==> src/rtl/button_debouncer_pkg.sv <==
//==============================================================================
// Module      : button_debouncer_pkg
// Description : Shared state encoding and cycle-count helper for the debouncer.
// Revision    : 1.0
//==============================================================================
`default_nettype none

package button_debouncer_pkg;

    typedef logic [1:0] state_t;

    localparam state_t ST_RELEASED      = 2'd0;
    localparam state_t ST_CHECK_PRESS   = 2'd1;
    localparam state_t ST_PRESSED       = 2'd2;
    localparam state_t ST_CHECK_RELEASE = 2'd3;

    // Number of clk cycles spanning the given time for a clock given in kHz.
    function automatic int unsigned cycles_for_ms(input int unsigned khz,
                                                  input int unsigned ms);
        return khz * ms;
    endfunction

endpackage

`default_nettype wire

==> src/rtl/button_debouncer_sync_2ff.sv <==
//==============================================================================
// Module      : sync_2ff
// Description : Two-flop synchronizer for a single asynchronous bit, reset to 0.
// Revision    : 1.0
//==============================================================================
`default_nettype none

module sync_2ff (
    input  logic clk,
    input  logic rst,
    input  logic d,
    output logic q
);

    logic r_s1;
    logic r_s2;

    always_ff @(posedge clk) begin
        if (rst) begin
            r_s1 <= 1'b0;
            r_s2 <= 1'b0;
        end else begin
            r_s1 <= d;
            r_s2 <= r_s1;
        end
    end

    assign q = r_s2;

endmodule

`default_nettype wire

==> src/rtl/button_debouncer.sv <==
//==============================================================================
// Module      : button_debouncer
// Description : Debounces a raw button into a clean level plus press/release
//               pulses. Define BUTTON_DEBOUNCER_LONG_PRESS_EN to add btn_long.
// Revision    : 1.0
//==============================================================================
`default_nettype none

module button_debouncer
    import button_debouncer_pkg::*;
#(
    parameter int unsigned CLK_FREQ_KHz  = 50000,
    parameter int unsigned DEBOUNCE_MS   = 10,
    parameter int unsigned LONG_PRESS_MS = 1000
) (
    input  logic clk,
    input  logic rst,
    input  logic btn_in,
    output logic btn_level,
    output logic btn_press,
    output logic btn_release
`ifdef BUTTON_DEBOUNCER_LONG_PRESS_EN
    ,
    output logic btn_long
`endif
);

    localparam int unsigned c_STABLE_CNT = cycles_for_ms(CLK_FREQ_KHz, DEBOUNCE_MS);
    localparam int unsigned c_CNT_W      = $clog2(c_STABLE_CNT);
    localparam logic [c_CNT_W-1:0] c_CNT_MAX = c_CNT_W'(c_STABLE_CNT - 1);

    // A one-cycle window cannot be debounced and a zero hold time is meaningless.
    if (c_STABLE_CNT < 2 || LONG_PRESS_MS == 0) begin : g_cfg_check
        $error("button_debouncer: STABLE_CNT must be >= 2 and LONG_PRESS_MS > 0");
    end

    logic                 w_sync;
    state_t               r_state;
    logic [c_CNT_W-1:0]   r_cnt;
    logic                 r_level;
    logic                 r_press;
    logic                 r_release;

    sync_2ff u_sync (
        .clk (clk),
        .rst (rst),
        .d   (btn_in),
        .q   (w_sync)
    );

    always_ff @(posedge clk) begin
        if (rst) begin
            r_state   <= ST_RELEASED;
            r_cnt     <= '0;
            r_level   <= 1'b0;
            r_press   <= 1'b0;
            r_release <= 1'b0;
        end else begin
            r_press   <= 1'b0;
            r_release <= 1'b0;
            case (r_state)
                ST_RELEASED: begin
                    r_cnt <= '0;
                    if (w_sync) r_state <= ST_CHECK_PRESS;
                end
                ST_CHECK_PRESS: begin
                    if (!w_sync) begin
                        r_state <= ST_RELEASED;
                        r_cnt   <= '0;
                    end else if (r_cnt == c_CNT_MAX) begin
                        r_state <= ST_PRESSED;
                        r_cnt   <= '0;
                        r_level <= 1'b1;
                        r_press <= 1'b1;
                    end else begin
                        r_cnt <= r_cnt + c_CNT_W'(1);
                    end
                end
                ST_PRESSED: begin
                    r_cnt <= '0;
                    if (!w_sync) r_state <= ST_CHECK_RELEASE;
                end
                ST_CHECK_RELEASE: begin
                    if (w_sync) begin
                        r_state <= ST_PRESSED;
                        r_cnt   <= '0;
                    end else if (r_cnt == c_CNT_MAX) begin
                        r_state   <= ST_RELEASED;
                        r_cnt     <= '0;
                        r_level   <= 1'b0;
                        r_release <= 1'b1;
                    end else begin
                        r_cnt <= r_cnt + c_CNT_W'(1);
                    end
                end
                default: begin
                    r_state <= ST_RELEASED;
                    r_cnt   <= '0;
                end
            endcase
        end
    end

    assign btn_level   = r_level;
    assign btn_press   = r_press;
    assign btn_release = r_release;

`ifdef BUTTON_DEBOUNCER_LONG_PRESS_EN
    localparam int unsigned c_LONG_CNT = cycles_for_ms(CLK_FREQ_KHz, LONG_PRESS_MS);
    localparam int unsigned c_HOLD_W   = $clog2(c_LONG_CNT + 1);
    localparam logic [c_HOLD_W-1:0] c_HOLD_MAX = c_HOLD_W'(c_LONG_CNT);

    logic                  w_accept_press;
    logic [c_HOLD_W-1:0]   r_hold;
    logic                  r_long;

    assign w_accept_press = (r_state == ST_CHECK_PRESS) && w_sync && (r_cnt == c_CNT_MAX);

    // Saturation at LONG_CNT is what limits btn_long to one pulse per press.
    always_ff @(posedge clk) begin
        if (rst) begin
            r_hold <= '0;
            r_long <= 1'b0;
        end else begin
            r_long <= 1'b0;
            if (w_accept_press) begin
                r_hold <= '0;
            end else if ((r_state == ST_PRESSED || r_state == ST_CHECK_RELEASE) &&
                         (r_hold != c_HOLD_MAX)) begin
                r_hold <= r_hold + c_HOLD_W'(1);
                if (r_hold == c_HOLD_MAX - c_HOLD_W'(1)) r_long <= 1'b1;
            end
        end
    end

    assign btn_long = r_long;
`endif

endmodule

`default_nettype wire

==> config.mk <==
export PLATFORM = asap7
export DESIGN_NAME = button_debouncer
export DESIGN_NICKNAME = d
export VERILOG_FILES = /design/src/rtl/button_debouncer_pkg.sv /design/src/rtl/button_debouncer_sync_2ff.sv /design/src/rtl/button_debouncer.sv
export SDC_FILE = /design/constraint.sdc
export NUM_CORES = 1
export LEC_CHECK = 0
export ABC_AREA = 1
export BUFFER_PORTS_ARGS = -buffer_cell BUFx2_ASAP7_75t_R
export CORE_UTILIZATION = 30
export CORNER = TC
export DETAILED_ROUTE_END_ITERATION = 6
export SETUP_SLACK_MARGIN = 40.0
export SYNTH_ARGS = -nofsm -noshare
export SYNTH_HDL_FRONTEND = slang
export SYNTH_SLANG_ARGS = --single-unit
==> constraint.sdc <==
# times in ps, capacitances in fF
create_clock -name clk -period 745 [get_ports clk]
set_clock_uncertainty 15 [all_clocks]
set_input_delay 74.5 -clock clk [delete_from_list [all_inputs] [get_ports clk]]
set_output_delay 74.5 -clock clk [all_outputs]
set_load 0.5 [all_outputs]
==> results.py <==
metrics = {
    "outcome": {
        "status": "completed",
    },
    "power": {
        "power_frac_comb_pct": 2.0,
        "power.switching_uw": 13.8,
        "p_int_uw": 46.3,
        "seqPwrFrac_pct": 68.5,
        "power_density_nw_per_um2": 2410,
        "p_leak_nw": 20.1,
        "max-vdd-ir-drop_v": 0.000570,
        "swShare_pct": 22.9,
        "clockPowerShare_pct": 29.5,
    },
    "sta": {
        "final-max-slew-violation-count": 0,
        "max_freq_mhz": 3400,
        "worst_pin_slew_ps": 72.8,
        "finalHoldWorstSlack_ps": 17.5,
        "period_needed_ps": 294,
        "setup_viol": 0,
        "rsz0062_at_grt": "no",
        "tns_ps": 0,
        "slew_headroom_pct": 77.2,
        "timing.final.crit_share_pct": 39.5,
        "hold_viol": 0,
    },
    "final_layout": {
        "finish.instance_area_sq_um": 24.9,
        "seq_area_sq_um": 7.58,
        "nNetsFinal": 186,
        "multiInputGateArea_sq_um": 13.7,
        "finalNonFillerCells": 244,
        "fill_cells": 357,
        "area_growth_pct": 9.56,
        "final_layout_size_suffix_gt1_share_pct": 29.1,
        "antenna_cells": 0,
    },
    "synth": {
        "syn_area_sq_um": 22.7,
        "synthFlopType": "DFFHQNx1",
        "syn_nets": 178,
        "ys_types": 26,
        "yosysSeqAreaShare_pct": 33.4,
        "avgSynthCellArea_sq_um": 0.130,
        "yosysWarnings": 1,
        "synth_top_area_cell": "DFFHQNx1",
        "synthTopCellsByArea": "DFFHQNx1 33%, NOR2x1 9.6%, NAND2x1 8.5%",
        "synth_most_common_cell": "DFFHQNx1",
        "synth_commonest_cells": "26 x DFFHQNx1, 25 x NOR2x1, 22 x NAND2x1",
        "yosys.area.top_type_share_pct": 33.4,
        "synth_cells": 175,
        "async_flop_share_pct": 0,
        "ys_ff_latch": 26,
    },
    "global_routing": {
        "track_usage_pct": 3.63,
        "grt_start_max_net_pins": 16,
        "grt_pass1_wl_um": 531,
        "grt_pass1_vias": 1226,
        "grt.overflow.total": 0,
    },
    "drt": {
        "ant_nets": 0,
        "vias_per_cell": 5.16,
        "wl_um": 304,
        "post_drt_wl_per_cell_um": 1.25,
        "drc": 0,
        "via_count": 1259,
        "first_pass_iters": 2,
        "drt_iter0_drc": 24,
    },
    "critical_path": {
        "start_kind": "flip-flop",
        "arrival_ps": 315,
        "worstPathRequired_ps": 766,
        "critPathLaunch": "r_cnt[7]",
        "endpoint_kind": "flip-flop",
        "reg2reg_from": "r_cnt[7]",
        "crit_type": "flip-flop to flip-flop",
        "cp_max_fo": 15,
        "r2r_end": "r_cnt[12]",
        "reg2reg_depth": 7,
        "rrSetupSlack_ps": 451,
        "cp-endpoint": "r_cnt[12]",
    },
    "floorplanning": {
        "fp.dieArea_sq_um": 115,
        "initial_core_util_pct": 31.4,
        "ios": 6,
        "coreArea_sq_um": 72.3,
        "die_h_um": 10.7,
        "die_x_um": 10.7,
        "row_count": 31,
    },
    "flow_run": {
        "drv_cap": 0,
    },
    "placement": {
        "dp_cells": 240,
        "hpwlAfterDp_um": 250,
        "postPlaceCellArea_sq_um": 24.6,
        "numPortBuffers": 5,
        "gp_congestion": 0.590,
    },
    "clock_network": {
        "ctsHtreeMaxLevel": 1,
        "post-cts-setup-buffers": 0,
        "cts.sinks": 26,
        "cts_made_buffers": 3,
        "clk_pin_slew_ps": 47,
        "clock_latency_ps": 52,
        "cts.repair.resized": 0,
        "cts_tree": "built",
        "clock_path_buffers": 2,
        "holdBufCountCts": 0,
        "cts-root-buf": "BUFx2",
    },
    "worst_hold_path": {
        "hp-class": "input pin to flip-flop",
    },
}
worst max-delay path, cell delays in order, from the launching register on:
cell and delay (ps):
DFFHQNx1 86, NAND2x2 29, NOR2x2 15, NAND2x2 18
NOR3x2 20, NOR2x2 42, INVx2 33, NOR3x1 18
stage by stage:
step | util [%] | setup WS, ps | power [mW]
floorplan | - | 483 | 0.0439
global placement | 34.0 | 457 | 0.0443
detailed placement | 34.0 | 454 | 0.0443
CTS | 34.4 | 449 | 0.0605
global route | 34.4 | 436 | 0.0616
finish | 34.4 | 451 | 0.0601
registers in the layout, summed over array words and instances (netlist names):
register and count:
btn_release 1, u_sync.r_s1 1, btn_press 1, btn_level 1, r_state 2, r_cnt 19
u_sync.q 1
placed cells by master, fill, tap and decap left out:
cell,count
AND2x2,17
AND3x1,10
AND3x4,5
AND4x1,3
AND4x2,1
AO21x1,4
AOI21x1,2
BUFx2,8
DFFHQNx1,26
INVx1,20
INVx2,3
INVx3,2
NAND2x1,22
NAND2x2,3
NAND3x1,5
NAND3x2,1
NOR2x1,25
NOR2x2,5
NOR3x1,7
NOR3x2,1
OA21x2,1
OAI21x1,4
OR2x2,1
OR3x1,1
XNOR2x2,2
XOR2x2,3
power groups by stage:
stage                     sequential [mW]  combinational (mW)  clock, mW
after global placement             0.0431             0.00120          0
after floorplan                    0.0431            0.000817          0
final                              0.0412             0.00119     0.0177
after CTS                          0.0412             0.00120     0.0181
after global routing               0.0412             0.00126     0.0192
after detailed placement           0.0431             0.00120          0
worst min-delay path by stage:
stage | cells past startpoint | startpoint | to | slack (ps)
floorplan | 1 | u_sync.r_s1 | u_sync.q | 33
global placement | 1 | u_sync.r_s1 | u_sync.q | 35
detailed placement | 1 | u_sync.r_s1 | u_sync.q | 34
CTS | 2 | rst | btn_level | 17
global route | 2 | rst | btn_level | 14
finish | 2 | rst | btn_level | 17
routing by layer:
metal / up-vias / wire [um] / track usage [%]
M6: 0 / 0 / 0
M5: 0 / 5 / 1.20
M2: 663 / 139 / 8.47
M7: - / 0 / 0
M1: 559 / - / -
M3: 35 / 142 / 7.08
M4: 2 / 16 / 0.865
cells by family (layout without fill, tap and decap cells):
kind of cell,count (synthesis),in the layout,share of synthesized area [%]
AND/OR/NAND/NOR,107,107,51.8
flip-flops,26,26,33.4
buffers and inverters,26,33,6.23
AO/OA/AOI/OAI,11,11,5.07
XOR/XNOR,5,5,3.53
layout make-up:
cell class / instances / share of cell area (%)
clock inverters: 1 / 0.293
flip-flops and latches: 26 / 30.5
well taps: 62 / 7.26
multi-input cells: 123 / 55.1
clock buffers: 3 / 0.879
inverters: 24 / 4.51
repair buffers: 5 / 1.46
(Power assumes the default switching activity.)
